$ cat config.mk
export PLATFORM = asap7
export DESIGN_NAME = volume_atten
export DESIGN_NICKNAME = d
export VERILOG_FILES = /design/src/rtl/volume_pkg.sv /design/src/rtl/volume_level_ctr.sv /design/src/rtl/volume_atten.sv
export SDC_FILE = /design/constraint.sdc
export NUM_CORES = 1
export LEC_CHECK = 0
export ABC_CLOCK_PERIOD_IN_PS = 260
export BUFFER_PORTS_ARGS = -buffer_cell BUFx2_ASAP7_75t_R
export CAP_MARGIN = 20
export CORE_AREA = 0.8 0.8 8.3 8.5
export CORNER = BC
export DETAILED_ROUTE_END_ITERATION = 10
export DIE_AREA = 0 0 9.1 9.3
export HOLD_SLACK_MARGIN = 5.0
export PLACE_DENSITY = 0.81
export SLEW_MARGIN = 10
export SYNTH_ARGS = -nofsm -noshare
export SYNTH_HDL_FRONTEND = slang
export SYNTH_SLANG_ARGS = --single-unit
$ cat constraint.sdc
# times in ps, capacitances in fF
create_clock -name clk_i -period 260 [get_ports clk_i]
set_input_delay 39 -clock clk_i [delete_from_list [all_inputs] [get_ports clk_i]]
set_output_delay 39 -clock clk_i [all_outputs]
set_load 5 [all_outputs]
$ cat src/rtl/volume_pkg.sv
// Shared types and default sizes for the volume attenuator slice.
package volume_pkg;

  localparam int SAMPLE_W  = 24;
  localparam int MAX_LEVEL = 7;
  localparam int LEVEL_W   = $clog2(MAX_LEVEL + 1);

  typedef logic [SAMPLE_W-1:0] sample_t;
  typedef logic [LEVEL_W-1:0]  level_t;

  typedef enum logic [1:0] {
    CMD_HOLD = 2'b00,
    CMD_DOWN = 2'b01,
    CMD_UP   = 2'b10,
    CMD_BOTH = 2'b11
  } level_cmd_e;

endpackage

$ cat src/rtl/volume_level_ctr.sv
// Saturating up/down attenuation level counter; exposes next and current level.
module volume_level_ctr
  import volume_pkg::*;
#(
  parameter int max_level_p = MAX_LEVEL,
  parameter int level_w_p   = $clog2(max_level_p + 1)
) (
  input  logic                 clk,
  input  logic                 reset,
  input  logic                 up,
  input  logic                 down,
  output logic [level_w_p-1:0] level_n,
  output logic [level_w_p-1:0] level_q
);

  localparam logic [level_w_p-1:0] MAX_L = level_w_p'(max_level_p);

  level_cmd_e cmd;

  assign cmd = level_cmd_e'({up, down});

  // Both asserted cancels out; limits saturate rather than wrap.
  always_comb begin
    level_n = level_q;
    case (cmd)
      CMD_UP:   if (level_q < MAX_L)     level_n = level_q + 1'b1;
      CMD_DOWN: if (level_q != '0)       level_n = level_q - 1'b1;
      default:  level_n = level_q;
    endcase
  end

  always_ff @(posedge clk or negedge reset) begin
    if (!reset) level_q <= '0;
    else        level_q <= level_n;
  end

endmodule

$ cat src/rtl/volume_atten.sv
// Digital volume control: registered logical right shift of the sample by the level.
module volume_atten
  import volume_pkg::*;
#(
  parameter int width_p     = SAMPLE_W,
  parameter int max_level_p = MAX_LEVEL
) (
  input  logic               clk_i,
  input  logic               reset_i,
  input  logic [width_p-1:0] sound_i,
  input  logic               up_i,
  input  logic               down_i,
  output logic [width_p-1:0] sound_o
);

  localparam int LW = $clog2(max_level_p + 1);

  logic [LW-1:0] level_n;
  logic [LW-1:0] level_q;

  volume_level_ctr #(
    .max_level_p (max_level_p),
    .level_w_p   (LW)
  ) u_ctr (
    .clk     (clk_i),
    .reset   (reset_i),
    .up      (up_i),
    .down    (down_i),
    .level_n (level_n),
    .level_q (level_q)
  );

  // Log shifter keyed on the next level so a step and its sample land together.
  logic [LW:0][width_p-1:0] stage;

  assign stage[0] = sound_i;

  for (genvar s = 0; s < LW; s++) begin : g_shift
    assign stage[s+1] = level_n[s] ? (stage[s] >> (1 << s)) : stage[s];
  end

  always_ff @(posedge clk_i or negedge reset_i) begin
    if (!reset_i) sound_o <= '0;
    else          sound_o <= stage[LW];
  end

endmodule

$ cat asap7_excerpts/config.mk
# From asap7/config.mk (excerpt)
# A value set with ?= is a default, which the design's own settings replace.
export DONT_USE_CELLS          = *x1p*_ASAP7* *xp*_ASAP7*
export DONT_USE_CELLS          += SDF* ICG*
export IO_PLACER_H             ?= M4
export IO_PLACER_V             ?= M5
export MIN_ROUTING_LAYER       ?= M2
export MIN_CLK_ROUTING_LAYER   ?= M4
export MAX_ROUTING_LAYER       ?= M7
$ cat asap7_excerpts/tech.lef
# From asap7/lef/asap7_tech_1x_201209.lef (excerpt)
LAYER M1
  TYPE ROUTING ;
  DIRECTION VERTICAL ;
  PITCH 0.036 ;
  WIDTH 0.018 ;
END M1
LAYER M2
  TYPE ROUTING ;
  DIRECTION HORIZONTAL ;
  WIDTH 0.018 ;
  PITCH 0.045 0.036 ;
END M2
LAYER M3
  TYPE ROUTING ;
  DIRECTION VERTICAL ;
  PITCH 0.036 ;
  WIDTH 0.018 ;
END M3
LAYER M4
  TYPE ROUTING ;
  DIRECTION HORIZONTAL ;
  PITCH 0.048 ;
  WIDTH 0.024 ;
END M4
LAYER M5
  TYPE ROUTING ;
  DIRECTION VERTICAL ;
  PITCH 0.048 ;
  WIDTH 0.024 ;
END M5
LAYER M6
  TYPE ROUTING ;
  DIRECTION HORIZONTAL ;
  PITCH 0.064 ;
  WIDTH 0.032 ;
END M6
LAYER M7
  TYPE ROUTING ;
  DIRECTION VERTICAL ;
  PITCH 0.064 ;
  WIDTH 0.032 ;
  TYPE ROUTING ;
  DIRECTION VERTICAL ;
END M7
# From asap7/lef/asap7sc7p5t_28_R_1x_220121a.lef (excerpt)
SITE asap7sc7p5t
  CLASS CORE ;
  SIZE 0.054 BY 0.270 ;
END asap7sc7p5t
$ cat asap7_excerpts/setRC.tcl
# From asap7/setRC.tcl (excerpt)
# kohm/um and fF/um, for estimates until the routed wires are extracted.
set_layer_rc -layer M2 -resistance 4.62311E-02 -capacitance 1.84542E-01
set_layer_rc -layer M3 -resistance 3.63251E-02 -capacitance 1.53955E-01
set_layer_rc -layer M4 -resistance 2.03083E-02 -capacitance 1.89434E-01
set_layer_rc -layer M5 -resistance 1.93005E-02 -capacitance 1.71593E-01
set_layer_rc -layer M6 -resistance 1.18619E-02 -capacitance 1.76146E-01
set_layer_rc -layer M7 -resistance 1.25311E-02 -capacitance 1.47030E-01
set_wire_rc -signal -resistance 3.23151E-02 -capacitance 1.73323E-01
set_wire_rc -clock -resistance 5.13971E-02 -capacitance 1.44549E-01
$ cat asap7_excerpts/cells.lib
/* Excerpt of the cell library that the flow read, with its values unchanged. It holds, for a
   selection of cell families, the type with the most total area after synthesis of run 1. Some
   cells of the worst setup path after synthesis of run 1 are included. Delay tables are given for
   some arcs of that path, cut to the rows and columns near its slews and loads. Where several
   tables fit an arc's edges, the slowest sets its delay; tables that set no delay on this path are
   left out. The other tables are samples, cut to their first index points. All files have the units
   and conditions of the first. Everything else is left out. */
/* asap7/lib/NLDM/asap7sc7p5t_AO_RVT_FF_nldm_211120.lib.gz */
library (asap7sc7p5t_AO_RVT_FF_nldm_211120) {
  delay_model : table_lookup;
  capacitive_load_unit (1,ff);
  leakage_power_unit : "1pW";
  time_unit : "1ps";
  voltage_unit : "1V";
  nom_temperature : 0;
  nom_voltage : 0.77;
  operating_conditions (PVT_0P77V_0C) {
    process : 1;
    temperature : 0;
    voltage : 0.77;
  }
  lu_table_template (delay_template_7x7_x1) {
    variable_1 : input_net_transition;
    variable_2 : total_output_net_capacitance;
  }
  power_lut_template (power_template_7x7_x1) {
    variable_1 : input_transition_time;
    variable_2 : total_output_net_capacitance;
  }
  cell (AO32x1_ASAP7_75t_R) {
    area : 0.11664;
    pin (Y) {
      direction : output;
      function : "(A1 * A2 * A3) + (B1 * B2)";
      timing () {
        related_pin : "B1";
        timing_sense : positive_unate;
        timing_type : combinational;
        when : "(A1 * A2 * !A3 * B2)";
        cell_fall (delay_template_7x7_x1) {
          index_1 ("20, 40");
          index_2 ("0.72, 1.44");
          values ( \
            "24.8288, 27.2882", \
            "30.4874, 32.9445" \
          );
        }
      }
    }
    pin (A1) {
      direction : input;
      capacitance : 0.555933;
      rise_capacitance : 0.551033;
      fall_capacitance : 0.555933;
    }
    pin (A2) {
      direction : input;
      capacitance : 0.469737;
      rise_capacitance : 0.469737;
      fall_capacitance : 0.466388;
    }
    pin (A3) {
      direction : input;
      capacitance : 0.517448;
      rise_capacitance : 0.517448;
      fall_capacitance : 0.513832;
    }
    pin (B1) {
      direction : input;
      capacitance : 0.485909;
      rise_capacitance : 0.485159;
      fall_capacitance : 0.485909;
    }
    pin (B2) {
      direction : input;
      capacitance : 0.443089;
      rise_capacitance : 0.443089;
      fall_capacitance : 0.437955;
    }
  }
  cell (AOI221x1_ASAP7_75t_R) {
    area : 0.20412;
    leakage_power () {
      value : 61.2019;
    }
    pin (Y) {
      direction : output;
      function : "(!A1 * !B1 * !C) + (!A1 * !B2 * !C) + (!A2 * !B1 * !C) + (!A2 * !B2 * !C)";
      internal_power () {
        related_pin : "C";
        when : "(!A1 * !A2 * !B1 * !B2)";
        rise_power (power_template_7x7_x1) {
          index_1 ("5, 10, 20");
          index_2 ("0.72, 1.44");
          values ( \
            "0.271963, 0.275277", \
            "0.265318, 0.268745", \
            "0.264498, 0.267026" \
          );
        }
      }
    }
    pin (A1) {
      direction : input;
      capacitance : 0.975663;
      rise_capacitance : 0.958602;
      fall_capacitance : 0.975663;
    }
    pin (A2) {
      direction : input;
      capacitance : 0.929709;
      rise_capacitance : 0.919729;
      fall_capacitance : 0.929709;
    }
    pin (B1) {
      direction : input;
      capacitance : 0.978058;
      rise_capacitance : 0.962469;
      fall_capacitance : 0.978058;
    }
    pin (B2) {
      direction : input;
      capacitance : 0.937198;
      rise_capacitance : 0.927948;
      fall_capacitance : 0.937198;
    }
    pin (C) {
      direction : input;
      capacitance : 0.953341;
      rise_capacitance : 0.953341;
      fall_capacitance : 0.952166;
    }
  }
}
/* asap7/lib/NLDM/asap7sc7p5t_INVBUF_RVT_FF_nldm_220122.lib.gz */
library (asap7sc7p5t_INVBUF_RVT_FF_nldm_211120) {
  lu_table_template (delay_template_7x7_x1) {
    variable_1 : input_net_transition;
    variable_2 : total_output_net_capacitance;
  }
  cell (BUFx3_ASAP7_75t_R) {
    area : 0.08748;
    pin (Y) {
      direction : output;
      function : "A";
      timing () {
        related_pin : "A";
        timing_sense : positive_unate;
        timing_type : combinational;
        cell_rise (delay_template_7x7_x1) {
          index_1 ("20, 40, 80");
          index_2 ("2.88, 5.76, 11.52");
          values ( \
            "17.495, 20.3944, 25.6585", \
            "21.1285, 24.0605, 29.4169", \
            "25.8579, 28.8689, 34.2457" \
          );
        }
      }
    }
    pin (A) {
      direction : input;
      capacitance : 0.693513;
      rise_capacitance : 0.693366;
      fall_capacitance : 0.693513;
    }
  }
  cell (INVx1_ASAP7_75t_R) {
    area : 0.04374;
    leakage_power () {
      value : 32.6162;
    }
    pin (Y) {
      direction : output;
      function : "!A";
    }
    pin (A) {
      direction : input;
      capacitance : 0.683716;
      rise_capacitance : 0.683678;
      fall_capacitance : 0.683716;
    }
  }
}
/* asap7/lib/NLDM/asap7sc7p5t_SIMPLE_RVT_FF_nldm_211120.lib.gz */
library (asap7sc7p5t_SIMPLE_RVT_FF_nldm_250407) {
  lu_table_template (delay_template_7x7) {
    variable_1 : input_net_transition;
    variable_2 : total_output_net_capacitance;
  }
  cell (AND2x2_ASAP7_75t_R) {
    area : 0.08748;
    cell_leakage_power : 91.3895;
    leakage_power () {
      value : 91.3895;
    }
    pin (Y) {
      direction : output;
      function : "(A * B)";
    }
    pin (A) {
      direction : input;
      capacitance : 0.565527;
      rise_capacitance : 0.565527;
      fall_capacitance : 0.554236;
    }
    pin (B) {
      direction : input;
      capacitance : 0.577011;
      rise_capacitance : 0.576139;
      fall_capacitance : 0.577011;
    }
  }
  cell (NAND3x2_ASAP7_75t_R) {
    area : 0.2916;
    pin (Y) {
      direction : output;
      function : "(!A) + (!B) + (!C)";
      timing () {
        related_pin : "C";
        timing_sense : negative_unate;
        timing_type : combinational;
        cell_rise (delay_template_7x7) {
          index_1 ("20, 40");
          index_2 ("2.88, 5.76");
          values ( \
            "18.1761, 22.2731", \
            "24.2158, 28.9988" \
          );
        }
      }
    }
    pin (A) {
      direction : input;
      capacitance : 2.8911;
      rise_capacitance : 2.88096;
      fall_capacitance : 2.8911;
    }
    pin (B) {
      direction : input;
      capacitance : 2.82094;
      rise_capacitance : 2.82094;
      fall_capacitance : 2.73117;
    }
    pin (C) {
      direction : input;
      capacitance : 2.6173;
      rise_capacitance : 2.6173;
      fall_capacitance : 2.52003;
    }
  }
  cell (NOR2x1_ASAP7_75t_R) {
    area : 0.08748;
    pin (Y) {
      direction : output;
      function : "(!A * !B)";
      timing () {
        related_pin : "B";
        timing_sense : negative_unate;
        timing_type : combinational;
        cell_fall (delay_template_7x7) {
          index_1 ("40, 80, 160");
          index_2 ("0.72, 1.44");
          values ( \
            "11.1162, 14.5169", \
            "14.1667, 18.6409", \
            "18.2503, 24.149" \
          );
        }
      }
    }
    pin (A) {
      direction : input;
      capacitance : 1.08944;
      rise_capacitance : 1.05275;
      fall_capacitance : 1.08944;
    }
    pin (B) {
      direction : input;
      capacitance : 1.10419;
      rise_capacitance : 1.10419;
      fall_capacitance : 1.10223;
    }
  }
  cell (OR4x2_ASAP7_75t_R) {
    area : 0.11664;
    pin (Y) {
      direction : output;
      function : "(A) + (B) + (C) + (D)";
      timing () {
        related_pin : "D";
        timing_sense : positive_unate;
        timing_type : combinational;
        cell_fall (delay_template_7x7) {
          index_1 ("10, 20");
          index_2 ("2.88, 5.76");
          values ( \
            "35.6892, 40.9294", \
            "37.1541, 42.398" \
          );
        }
      }
    }
    pin (A) {
      direction : input;
      capacitance : 0.656953;
      rise_capacitance : 0.656953;
      fall_capacitance : 0.655805;
    }
    pin (B) {
      direction : input;
      capacitance : 0.61397;
      rise_capacitance : 0.602273;
      fall_capacitance : 0.61397;
    }
    pin (C) {
      direction : input;
      capacitance : 0.611683;
      rise_capacitance : 0.599487;
      fall_capacitance : 0.611683;
    }
    pin (D) {
      direction : input;
      capacitance : 0.629715;
      rise_capacitance : 0.616013;
      fall_capacitance : 0.629715;
    }
  }
}
/* asap7/lib/NLDM/asap7sc7p5t_SEQ_RVT_FF_nldm_220123.lib */
library (asap7sc7p5t_SEQ_RVT_FF_nldm_220123) {
  lu_table_template (delay_template_7x7) {
    variable_1 : input_net_transition;
    variable_2 : total_output_net_capacitance;
  }
  power_lut_template (passive_power_template_7x1) {
    variable_1 : input_transition_time;
  }
  cell (DFFASRHQNx1_ASAP7_75t_R) {
    area : 0.37908;
    leakage_power () {
      value : 190.671;
    }
    pin (QN) {
      direction : output;
      function : "IQN";
      timing () {
        related_pin : "CLK";
        timing_sense : non_unate;
        timing_type : rising_edge;
        cell_rise (delay_template_7x7) {
          index_1 ("5, 10");
          index_2 ("1.44, 2.88, 5.76, 11.52");
          values ( \
            "40.4758, 46.3054, 55.9834, 72.4464", \
            "42.001, 47.8334, 57.5094, 74.0094" \
          );
        }
      }
    }
    pin (CLK) {
      direction : input;
      capacitance : 0.503152;
      rise_capacitance : 0.503152;
      fall_capacitance : 0.502958;
      internal_power () {
        when : "(!D * !RESETN * !SETN * !QN)";
        rise_power (passive_power_template_7x1) {
          index_1 ("5, 10");
          values ( \
            "0.3345, 0.32966" \
          );
        }
      }
    }
    pin (D) {
      direction : input;
      capacitance : 0.623429;
      rise_capacitance : 0.623429;
      fall_capacitance : 0.620511;
    }
    pin (RESETN) {
      direction : input;
      capacitance : 0.802909;
      rise_capacitance : 0.802909;
      fall_capacitance : 0.800303;
    }
    pin (SETN) {
      direction : input;
      capacitance : 1.16446;
      rise_capacitance : 1.16211;
      fall_capacitance : 1.16446;
    }
    ff (IQN,IQNN) {
      clear : "!SETN";
      clocked_on : "CLK";
      next_state : "!D";
      preset : "!RESETN";
    }
  }
}
After elaboration in Yosys (flattened, before gate mapping)
Index checks and enable logic that the tools add are counted.
{ "totals": {"regBits": 27, "output_inout_bits": 24} }
{ "op_classes": {"add_sub_neg": 2, "n_lt_le_gt_ge": 1, "n_eq_ne": 2, "n_mux": 6, "n_reduce_logical": 1} }
{ "ops": {"columns": ["operator", "n"], "rows": [
  ["24-bit 2-to-1 mux", 3],
  ["3-bit 2-to-1 mux", 2],
  ["3-bit case mux with 2 select lines", 1],
  ["3-bit by 1-bit adder with 3-bit output, second input constant", 1],
  ["3-bit < comparator, second input constant", 1],
  ["3-bit nonzero test", 1],
  ["3-bit by 1-bit subtractor with 3-bit output, second input constant", 1],
  ["2-bit by 1-bit == test with 1-bit output, second input constant", 1],
  ["2-bit == test, second input constant", 1]
]} }

Logic depth before layout (Yosys ltp)
Gate-level depths: netlist of run 1.
{ "logic_depth": {"ltp_word": 6, "mapped_depth": 9, "mapped_depth_nobuf": 7} }

Cells and area by module
From an unflattened synthesis of run 1, not the netlist that was laid out.
{ "unflattened": {"cells_unflattened": 202, "hier_area_um2": 28.023} }
{ "by_module_without_submodules": {"columns": ["mod", "instances", "cells_each", "area_per_inst_um2", "seq_area_each_um2"], "rows": [
  ["volume_atten", 1, 177, 24.830, 9.098],
  ["volume_level_ctr", 1, 25, 3.193, 1.137]
]} }

Worst setup path after synthesis of run 1
Ideal clock, no wire load.
{ "synth_timing": {"path_type": "register to register", "startpoint": "register u_ctr.level_q[2]", "endpoint": "register sound_o[17]", "setup_time_ps": 15.4, "arrival_ps": 199.6, "path_slack_ps": 45.0, "path_stages_with_launch": 8, "n_path_buf": 1, "cell_sequence": "DFFASRHQNx1 -> NOR2x1 -> OR4x2 -> NAND3x2 -> BUFx3 -> AOI22x1 -> AO32x1 -> AOI221x1"} }
{ "synth_lines": {"columns": ["element", "line_no", "source"], "rows": [
  ["start, declared", "volume_level_ctr.sv:13", "output logic [level_w_p-1:0] level_q"],
  ["start signal, assigned", "volume_level_ctr.sv:34", "else level_q <= level_n;"],
  ["end signal, assigned", "volume_atten.sv:44", "else sound_o <= stage[LW];"],
  ["end, declared", "volume_atten.sv:13", "output logic [width_p-1:0] sound_o"]
]} }

The excerpt's cells in the synthesized netlist of run 1
{ "synth_cells_by_type": {"columns": ["lib_cell", "n", "area_um2"], "rows": [
  ["DFFASRHQNx1", 27, 10.235],
  ["AOI221x1", 18, 3.674],
  ["AND2x2", 26, 2.274],
  ["INVx1", 31, 1.356],
  ["AO32x1", 8, 0.933],
  ["BUFx3", 7, 0.612],
  ["NAND3x2", 1, 0.292],
  ["NOR2x1", 3, 0.262],
  ["OR4x2", 1, 0.117],
  ["other types (21)", 79, 9.958],
  ["total", 201, 29.714]
]} }

Worst setup path after synthesis of run 1, arc by arc
Ideal clock, no wire load.
{ "synth_launch": {"path_type": "register to register", "launch_clk_at_ps": 0.0} }
{ "synth_path_arcs": {"columns": ["lib_cell", "arc", "edges", "in_slew_ps", "load_cap_fF", "arc_delay_ps", "out_arrival_ps"], "rows": [
  ["DFFASRHQNx1", "CLK->QN", "rise->rise", 0.0, 5.13, 52.3, 52.3],
  ["NOR2x1", "B->Y", "rise->fall", 40.2, 0.63, 10.7, 63.0],
  ["OR4x2", "D->Y", "fall->fall", 12.2, 4.96, 39.8, 102.8],
  ["NAND3x2", "C->Y", "fall->rise", 21.3, 3.28, 19.1, 122.0],
  ["BUFx3", "A->Y", "rise->rise", 22.3, 10.80, 25.4, 147.4],
  ["AOI22x1", "A2->Y", "rise->fall", 24.7, 2.84, 16.0, 163.5],
  ["AO32x1", "B1->Y", "fall->fall", 21.9, 0.95, 26.2, 189.6],
  ["AOI221x1", "C->Y", "fall->rise", 9.8, 0.62, 10.0, 199.6]
]} }
{ "synth_path_end": {"arrival_ps": 199.6, "required_ps": 244.6, "path_slack_ps": 45.0} }

==> results by group, run 1 <==
Power
  – Max VDD drop: 5.83 mV
  – Power per cell area: 29800 nW/um^2
  – Leakage: 0.0160 uW

Synth
  – Asr flop ratio synth: 1.00
  – Top_reg_cell synth: DFFASRHQNx1
  – Netlist cell types: 30
  – Register bit total from synthesis: 27
  – Post-synthesis cell area: 29.7 sq um
  – Mean Syn Cell Area: 0.148 sq um
  – Synth warn: 1
  – Sequential area share after synthesis: 0.344
  – Mapped Cells: 201

Floorplanning
  – Die area: 84.6 sq um
  – Die Span Y: 9.30 microns
  – Core Box Area: 56.3 sq um
  – FP Rows: 28
  – Initial core utilization: 0.527
  – Die Width: 9.10 microns
  – Number of I/O pins: 52

STA
  – Minimum clock period: 251 ps
  – Slew HR: 0.714
  – Final Setup Violations: 0
  – Final worst path period share: 0.964
  – Worst Max-Slew Pin Slew: 91.5 ps
  – Worst Skew: 4.66 ps
  – Hold Fails Final Rpt: 0
  – Max Clk Rate: 3990 MHz
  – Final TNS setup: 0 ps
  – Hold slack: 5.49 ps
  – RSZ-0062 raised after global routing: no
  – Slew Limit Fails: 0

Clocking
  – Clk buf depth: 2
  – Post-CTS Setup Inserts: 0
  – Skew-Pair Late Insertion Delay: 39 ps
  – Clock Sinks: 27
  – Root Driver: BUFx2
  – CTS tree: done
  – H-tree depth: 1
  – Num CTS Buffers: 3
  – PostCTS Resize Cnt: 0
  – Hold buffers post-CTS: 0
  – Worst-path clk slew: 35 ps

Critical path
  – Crit path DAT: 277 ps
  – CP Max Fanout: 18
  – Required @ worst endpoint: 286 ps
  – Stages on the worst setup path: 6
  – Worst Path Buf+Inv: 0
  – Crit path max-delay family: compound AO/OA/AOI/OAI gates
  – Peak per-stage delay on the critical path: 65 ps
  – CP max-delay cell: DFFASRHQNx1
  – Setup CP Type: reg -> reg
  – Kind of start point of the critical path: register
  – Worst setup EP type: register
  – Worst Reg2Reg Path Length in Cells: 6
  – R2R setup slack: 9 ps
  – CP cell instances: NAND2x1, AO211x2, AND2x2, AOI22x1, AO32x1, AOI221x1

Finish
  – Most common cell after layout, fill and taps aside: BUFx2
  – Register area: 10.2 sq um
  – Antenna diodes: 0
  – Ratio of cells with drive above 1 in the final layout: 0.379
  – Footprint of the multi-input gates: 15.9 sq um
  – Area delta synth->final: 19.0%
  – Final Util: 0.628
  – Most frequent cells in the layout: 54 x BUFx2, 31 x INVx1, 27 x DFFASRHQNx1, 27 x TIEHIx1, 26 x AND2x2
  – Nets: 301
  – FILL cells: 322

GRT
  – GRT Total Usage: 0.0783
  – Vias in the first global route: 1969
  – First-pass GRT wire length: 861 microns
  – Gr ovfl total: 0
  – Pin count of the biggest net entering global routing: 28

Place
  – PortBufs: 51
  – RD Place Congestion: 0.494
  – HPWL Detailed: 425 microns

Detailed routing
  – DR vias/cell: 6.51
  – Final WL: 528 microns
  – Vias: 2135
  – Initial DRC count: 48
  – Routed len/inst: 1.61 microns
  – Final routed DRC violation total: 0
  – DRT antenna net count: 0
  – Pre-antenna DRT Iters: 3

Min path
  – Hold Path Class: in -> async

Flow run
  – Max cap viols: 0

Outcome
  – Outcome: completed
## report_power, final
part / internal, uW / switching, uW
clock: 42.1 / 46.4
sequential: 256 / 34.3
combinational: 258 / 418
total: 557 / 498
## kinds of logic after synthesis
logic type	synth area share
AO/OA/AOI/OAI	0.374
XOR/XNOR	0.00540
buffers and inverters	0.119
flip-flops	0.344
other	0.00147
AND/OR/NAND/NOR	0.156
## registers in the layout, indices dropped and copies added, names as in the netlist
register,cells
u_ctr.level_q,3
sound_o,24
## worst reg2reg max path, delay by kind of cell (launching register included)
kind	cells	stage delay [ps]
compound gates	4	107
flops	1	65
simple gates	2	66
## metal layers
| metal | global-route usage | up-vias | share of wire | wire, microns |
|---|---|---|---|---|
| M3 | 0.154 | 142 | 0.49 | 257 |
| M5 | 0.0245 | 0 | 0.030 | 16 |
| M2 | 0.189 | 1132 | 0.38 | 201 |
| M7 | 0 | - | 0 | 0 |
| M6 | 0 | 0 | 0 | 0 |
| M4 | 0.0146 | 24 | 0.10 | 53 |
| M1 | - | 837 | - | - |
## stage by stage
step	total power (uW)	std cells	instance area (sq um)	setup WS [ps]
2_1_floorplan	872	227	30.9	45.0
3_3_place_gp	967	324	34.9	19.2
3_5_place_dp	974	324	34.9	18.6
4_1_cts	1060	328	35.4	12.8
5_1_grt	1090	328	35.4	2.34
6_report	1060	328	35.4	9.38
## Yosys cell counts (all sizes together), types with 2 or more instances
cell | number | area [sq um]
AND3 | 2 | 0.175
OA211 | 3 | 0.350
DFFASRHQN | 27 | 10.2
NOR2 | 4 | 0.408
AND2 | 27 | 2.42
AO21 | 3 | 0.262
AO32 | 8 | 0.933
AOI21 | 2 | 0.233
BUF | 18 | 2.11
AO22 | 16 | 2.10
INV | 32 | 1.41
AOI221 | 18 | 3.67
AOI22 | 18 | 2.62
NAND2 | 13 | 1.14
## cell type report
cell class,count,share of cell area
Inverter,32,0.0400
Timing Repair Buffer,59,0.128
Multi-Input combinational cell,123,0.450
Sequential cell,27,0.289
Clock buffer,4,0.0128
Tap cell,56,0.0462
Tie cell,27,0.0334
## path summary, 6_finish.rpt
kind / to / startpoint
max in group asynchronous: sound_o[12] / reset_i
setup reg to reg: sound_o[17] / u_ctr.level_q[1]
hold reg to reg: u_ctr.level_q[1] / u_ctr.level_q[2]
hold / removal: u_ctr.level_q[0] / reset_i
setup / recovery: sound_o[17] / u_ctr.level_q[1]
min in group clk_i: sound_o[23] / sound_i[23]
No activity file was read; power rests on OpenSTA's default activity.
==> inputs of run 2 (changes only) <==
--- a/config.mk
+++ b/config.mk
@@ -5,15 +5,16 @@
 export SDC_FILE = /design/constraint.sdc
 export NUM_CORES = 1
 export LEC_CHECK = 0
+export ABC_AREA = 1
 export ABC_CLOCK_PERIOD_IN_PS = 260
 export BUFFER_PORTS_ARGS = -buffer_cell BUFx2_ASAP7_75t_R
 export CAP_MARGIN = 20
-export CORE_AREA = 0.8 0.8 8.3 8.5
+export CORE_AREA = 0.8 0.8 9.1 9.3
 export CORNER = BC
 export DETAILED_ROUTE_END_ITERATION = 10
-export DIE_AREA = 0 0 9.1 9.3
+export DIE_AREA = 0 0 9.9 10.1
 export HOLD_SLACK_MARGIN = 5.0
-export PLACE_DENSITY = 0.81
+export PLACE_DENSITY = 0.82
 export SLEW_MARGIN = 10
 export SYNTH_ARGS = -nofsm -noshare
 export SYNTH_HDL_FRONTEND = slang
==> run 2 against run 1 <==
Effect of this change:
- largest power group unchanged
- hold slack improved by 3.0 ps
- maximum frequency increased by 4.9%
- clock power down 21%
- critical path type unchanged
- core utilization increased by 0.47 points
- sequential cell count unchanged
- register-to-register slack improved by 12 ps
- critical path depth up 2
==> results by group, run 2 <==
Synth
  – Mean Syn Cell Area: 0.131 sq um
  – Top cells by count, synth: 66 x AOI21x1, 56 x OAI21x1, 31 x INVx1
  – Post-synthesis cell area: 38.0 sq um
  – Top post-synthesis cells by area: DFFASRHQNx1 27%, AOI21x1 20%, OAI21x1 17%, NOR3x1 8.0%, NAND2x1 6.0%
  – Most common cell in the netlist: AOI21x1
  – Asr flop ratio synth: 1.00
  – Register bit total from synthesis: 27
  – Netlist cell types: 25
  – Top_reg_cell synth: DFFASRHQNx1
  – Sequential area share after synthesis: 0.269
  – Synth warn: 1
  – Post-synth top area share: 0.269
  – Area leader, netlist: DFFASRHQNx1
  – Mapped Cells: 289

Detailed routing
  – Final routed DRC violation total: 0
  – Final WL: 688 microns
  – Routed length on M4: 56 microns
  – Routed len/inst: 1.63 microns
  – Vias: 2766
  – Wire length on M3: 375 microns
  – DRT antenna net count: 0
  – Pre-antenna DRT Iters: 3
  – Initial DRC count: 60
  – DR vias/cell: 6.57
  – M2 WL: 235 microns

Place
  – PortBufs: 51
  – HPWL Detailed: 538 microns
  – RD Place Congestion: 0.567
  – Post-Place Setup Slack: 31.1 ps

Outcome
  – Outcome: completed

GRT
  – First-pass GRT wire length: 1150 microns
  – GRT M3 Usage: 0.196
  – GRT Total Usage: 0.0878
  – Most utilized layer in the global route result: M3
  – Vias in the first global route: 2635
  – Pin count of the biggest net entering global routing: 30
  – M4 usage in global routing: 0.0166
  – GR Layer Usage M2: 0.188
  – Gr ovfl total: 0

STA
  – Max Clk Rate: 4180 MHz
  – RSZ-0062 raised after global routing: no
  – Minimum clock period: 239 ps
  – Final Setup Violations: 0
  – Hold Fails Final Rpt: 0
  – Final TNS setup: 0 ps
  – Slew HR: 0.709
  – Worst Max-Slew Pin Slew: 93.2 ps
  – Slew Limit Fails: 0
  – Final worst path period share: 0.919
  – Hold slack: 8.49 ps
  – Worst Skew: 3.36 ps
  – Final WS setup: 21.0 ps

Clocking
  – Num CTS Buffers: 3
  – CTS tree: done
  – Hold buffers post-CTS: 0
  – Skew-Pair Late Insertion Delay: 38 ps
  – Root Driver: BUFx2
  – Clk buf depth: 2
  – Post-CTS Setup Inserts: 0
  – H-tree depth: 1
  – Worst-path clk slew: 35 ps
  – Clock Sinks: 27
  – PostCTS Resize Cnt: 0

Floorplanning
  – Core Box Area: 69.2 sq um
  – Die area: 100 sq um
  – Number of I/O pins: 52
  – FP Rows: 31
  – Initial core utilization: 0.549
  – Die Span Y: 10.1 microns
  – Die Width: 9.90 microns

Finish
  – Top flop regs: sound_o: 24 flops, u_ctr.level_q: 3 flops
  – Ratio of cells with drive above 1 in the final layout: 0.209
  – Area delta synth->final: 15.1%
  – Nets: 388
  – Largest Register: sound_o
  – Final Util: 0.632
  – Most frequent cells in the layout: 66 x AOI21x1, 56 x OAI21x1, 55 x BUFx2, 31 x INVx1
  – Most common cell after layout, fill and taps aside: AOI21x1
  – Max reg flops: 24
  – Antenna diodes: 0

Critical path
  – Crit path DAT: 264 ps
  – Worst Reg2Reg Path Length in Cells: 8
  – Reg-to-reg endpoint: sound_o[15]
  – Reg2reg start: u_ctr.level_q[1]
  – Required @ worst endpoint: 286 ps
  – Setup CP Type: reg -> reg
  – Worst setup EP type: register
  – CP Max Fanout: 15
  – Kind of start point of the critical path: register
  – R2R setup slack: 21 ps

Min path
  – Hold Path Class: in -> async

Flow run
  – Max cap viols: 0

Power
  – Leakage: 0.0206 uW
  – Power per cell area: 33400 nW/um^2
  – Max VDD drop: 8.11 mV
==> run 2: area by class of cell <==
cell class                      instances  area, sq um
Fill cell                             401         25.4
Multi-Input combinational cell        206         23.7
Inverter                               33         1.47
Timing Repair Buffer                   62         5.03
Tap cell                               62         1.81
Tie cell                               27         1.18
Clock buffer                            4        0.292
Sequential cell                        27         10.2
==> run 2: worst max path at each step <==
stage                       end              from  cells past startpoint  slack (ps)
floorplan           sound_o[20]  u_ctr.level_q[1]                      8          48
global placement    sound_o[10]  u_ctr.level_q[1]                      9          35
detailed placement  sound_o[11]  u_ctr.level_q[1]                      9          31
CTS                 sound_o[15]  u_ctr.level_q[1]                      8          24
global route        sound_o[15]  u_ctr.level_q[1]                      8          13
finish              sound_o[15]  u_ctr.level_q[1]                      8          21
==> run 2: cells by family (layout without fill, tap and decap cells) <==
group,after synthesis,after routing,synth area share
AO/OA/AOI/OAI,126,126,0.387
AND/OR/NAND/NOR,79,79,0.233
buffers and inverters,55,99,0.105
flip-flops,27,27,0.269
other,1,27,0.00115
XOR/XNOR,1,1,0.00422
==> run 2: through the flow <==
stage / total power (uW) / instances / area (sq um)
detailed placement: 1400 / 417 / 43.4
finish: 1460 / 421 / 43.7
global placement: 1390 / 417 / 43.4
CTS: 1470 / 421 / 43.7
floorplan: 1270 / 315 / 39.1
global route: 1520 / 421 / 43.7
==> run 2: routing by layer <==
metal	vias to the layer above	share of wire
M7	-	0
M6	0	0
M5	0	0.031
M4	29	0.081
M3	153	0.55
M2	1508	0.34
M1	1076	-
==> run 2: report_power, final <==
part	leakage, uW	total (uW)	internal [uW]	switching, uW
Combinational	0.0172	1070	351	722
Clock	0.000174	69.5	20.8	48.7
Sequential	0.00321	318	279	39.0
==> run 2: worst max-delay path: stages (launching register included) <==
cell and delay (ps):
DFFASRHQNx1 68, NAND2x1 24, NAND2x1 13, AOI21x1 16, BUFx3 36, NOR3x1 22, OAI21x1 18, AOI21x1 13
NOR2x1 10
==> inputs of run 3 (changes only) <==
--- a/config.mk
+++ b/config.mk
@@ -6,7 +6,7 @@
 export NUM_CORES = 1
 export LEC_CHECK = 0
 export ABC_AREA = 1
-export ABC_CLOCK_PERIOD_IN_PS = 260
+export ABC_CLOCK_PERIOD_IN_PS = 270
 export BUFFER_PORTS_ARGS = -buffer_cell BUFx2_ASAP7_75t_R
 export CAP_MARGIN = 20
 export CORE_AREA = 0.8 0.8 9.1 9.3
==> constraint.sdc (replaced) <==
# times in ps, capacitances in fF
create_clock -name clk_i -period 270 [get_ports clk_i]
set_input_delay 40.5 -clock clk_i [delete_from_list [all_inputs] [get_ports clk_i]]
set_output_delay 40.5 -clock clk_i [all_outputs]
set_load 5 [all_outputs]
==> run 3 against run 2 <==
Effect of this change:
- sequential power is 4% lower
- highest routed layer unchanged
- final area shrank 0.43%
- combinational power down 5%
- power fell by 4.4%
==> results by group, run 3 (synthesized netlist as in run 2, its figures left out) <==
Place
  – HPWL Detailed: 526 microns
  – RD Place Congestion: 0.577
  – PortBufs: 51
  – Placed cells: 416

Finish
  – Largest Register: sound_o
  – Most frequent cells in the layout: 66 x AOI21x1, 56 x OAI21x1, 54 x BUFx2, 31 x INVx1
  – Final cell count without fillers: 420
  – Most common cell after layout, fill and taps aside: AOI21x1
  – Top flop regs: sound_o: 24 flops, u_ctr.level_q: 3 flops
  – Antenna diodes: 0
  – Area delta synth->final: 14.6%
  – Ratio of cells with drive above 1 in the final layout: 0.207
  – Nets: 387
  – Max reg flops: 24

Critical path
  – Crit path DAT: 262 ps
  – CP Max Fanout: 10
  – Crit path top cell by count: OAI21x1
  – Worst setup EP type: register
  – CP cell instances: AND2x4, AOI211x1, NOR3x2, BUFx3, OAI21x1, NAND2x1, OAI21x1
  – Peak per-stage delay on the critical path: 69 ps
  – Setup CP Type: reg -> reg
  – CP max-delay cell: DFFASRHQNx1
  – Required @ worst endpoint: 296 ps
  – Crit path max-delay family: flip-flops
  – Kind of start point of the critical path: register
  – Worst Path Buf+Inv: 1

STA
  – Worst Skew: 3.07 ps
  – Max Clk Rate: 4250 MHz
  – Final worst path period share: 0.871
  – RSZ-0062 raised after global routing: no
  – Final Setup Violations: 0
  – Hold slack: 5.83 ps
  – Final TNS setup: 0 ps
  – Slew HR: 0.711
  – Hold Fails Final Rpt: 0
  – Minimum clock period: 235 ps
  – Slew Limit Fails: 0
  – Worst Max-Slew Pin Slew: 92.5 ps

Clocking
  – Skew-Pair Late Insertion Delay: 39 ps
  – PostCTS Resize Cnt: 0
  – H-tree depth: 1
  – Hold buffers post-CTS: 0
  – CTS tree: done
  – Root Driver: BUFx2
  – Worst-path clk slew: 38 ps
  – Post-CTS Setup Inserts: 0
  – Clock Sinks: 27
  – Clk buf depth: 2
  – Num CTS Buffers: 3

Detailed routing
  – Final routed DRC violation total: 0
  – Pre-antenna DRT Iters: 2
  – DR vias/cell: 6.61
  – Initial DRC count: 29
  – Final WL: 676 microns
  – Routed len/inst: 1.61 microns
  – DRT antenna net count: 0
  – Vias: 2777

Power
  – Switching Fraction: 0.559
  – Max VDD drop: 7.24 mV
  – Power per cell area: 32100 nW/um^2
  – Sequential share of power: 0.219
  – Pint: 616 uW
  – Clk network pwr share: 0.049
  – Leakage: 0.0204 uW
  – Switching power total: 781 uW
  – Comb pwr share: 0.732

Min path
  – Hold Path Class: in -> async

GRT
  – Gr ovfl total: 0
  – GRT Total Usage: 0.0880
  – First-pass GRT wire length: 1150 microns
  – Pin count of the biggest net entering global routing: 30
  – Vias in the first global route: 2650

Outcome
  – Outcome: completed

Floorplanning
  – Die area: 100 sq um
  – Die Span Y: 10.1 microns
  – FP Rows: 31
  – Number of I/O pins: 52
  – Die Width: 9.90 microns
  – Initial core utilization: 0.549
  – Core Box Area: 69.2 sq um

Flow run
  – Max cap viols: 0
[run 3: changes by cell type in the layout (fill, tap and decap cells not counted), sizes merged]
| cell | delta |
|---|---|
| INV | +1 |
| BUF | -2 |
[run 3: routing by layer]
layer  vias to the layer above  track usage  routed length, microns
M1                        1074            -                       -
M2                        1500        0.182                     222
M3                         174        0.200                     368
M4                          29       0.0179                      63
M5                           0       0.0240                      22
M6                           0            0                       0
M7                           -            0                       0
[run 3: cell type report]
type                    instances  area, sq um
inverters                      33         1.47
multi-input cells             206         23.7
repair buffers                 61         4.83
well taps                      62         1.81
clock buffers                   3        0.219
tie cells                      27         1.18
clock inverters                 1       0.0875
flip-flops and latches         27         10.2
fillers                       406         25.6
[run 3: worst paths after layout]
kind | start | endpoint | slack, ps | cells past startpoint
setup / recovery | u_ctr.level_q[0] | sound_o[18] | 35 | 7
max in group asynchronous | reset_i | sound_o[12] | 239 | 1
hold / removal | reset_i | sound_o[2] | 6 | 1
setup reg to reg | u_ctr.level_q[0] | sound_o[18] | 35 | 7
min in group clk_i | sound_i[23] | sound_o[23] | 13 | 2
hold reg to reg | u_ctr.level_q[0] | u_ctr.level_q[0] | 90 | 2
[run 3: stage by stage]
stage / total power, uW / setup slack, ps / utilization / area, sq um
floorplan: 1220 / 57.6 / - / 39.1
global placement: 1330 / 47.0 / 0.625 / 43.2
detailed placement: 1340 / 43.5 / 0.625 / 43.2
CTS: 1400 / 36.6 / 0.630 / 43.5
global route: 1450 / 27.2 / 0.630 / 43.5
finish: 1400 / 34.9 / 0.630 / 43.5
[run 3: power by group through the flow]
stage / Clock, uW / Combinational (uW) / Sequential (uW)
after floorplan: 0 / 923 / 302
after CTS: 69.6 / 1020 / 306
after global routing: 73.7 / 1070 / 310
after detailed placement: 0 / 1020 / 312
after global placement: 0 / 1020 / 310
final: 68.8 / 1020 / 305
[run 3: worst register-to-register path: stages, from the launching register on]
cell,delay [ps]
DFFASRHQNx1,69
AND2x4,27
AOI211x1,24
NOR3x2,30
BUFx3,32
OAI21x1,21
NAND2x1,10
OAI21x1,10
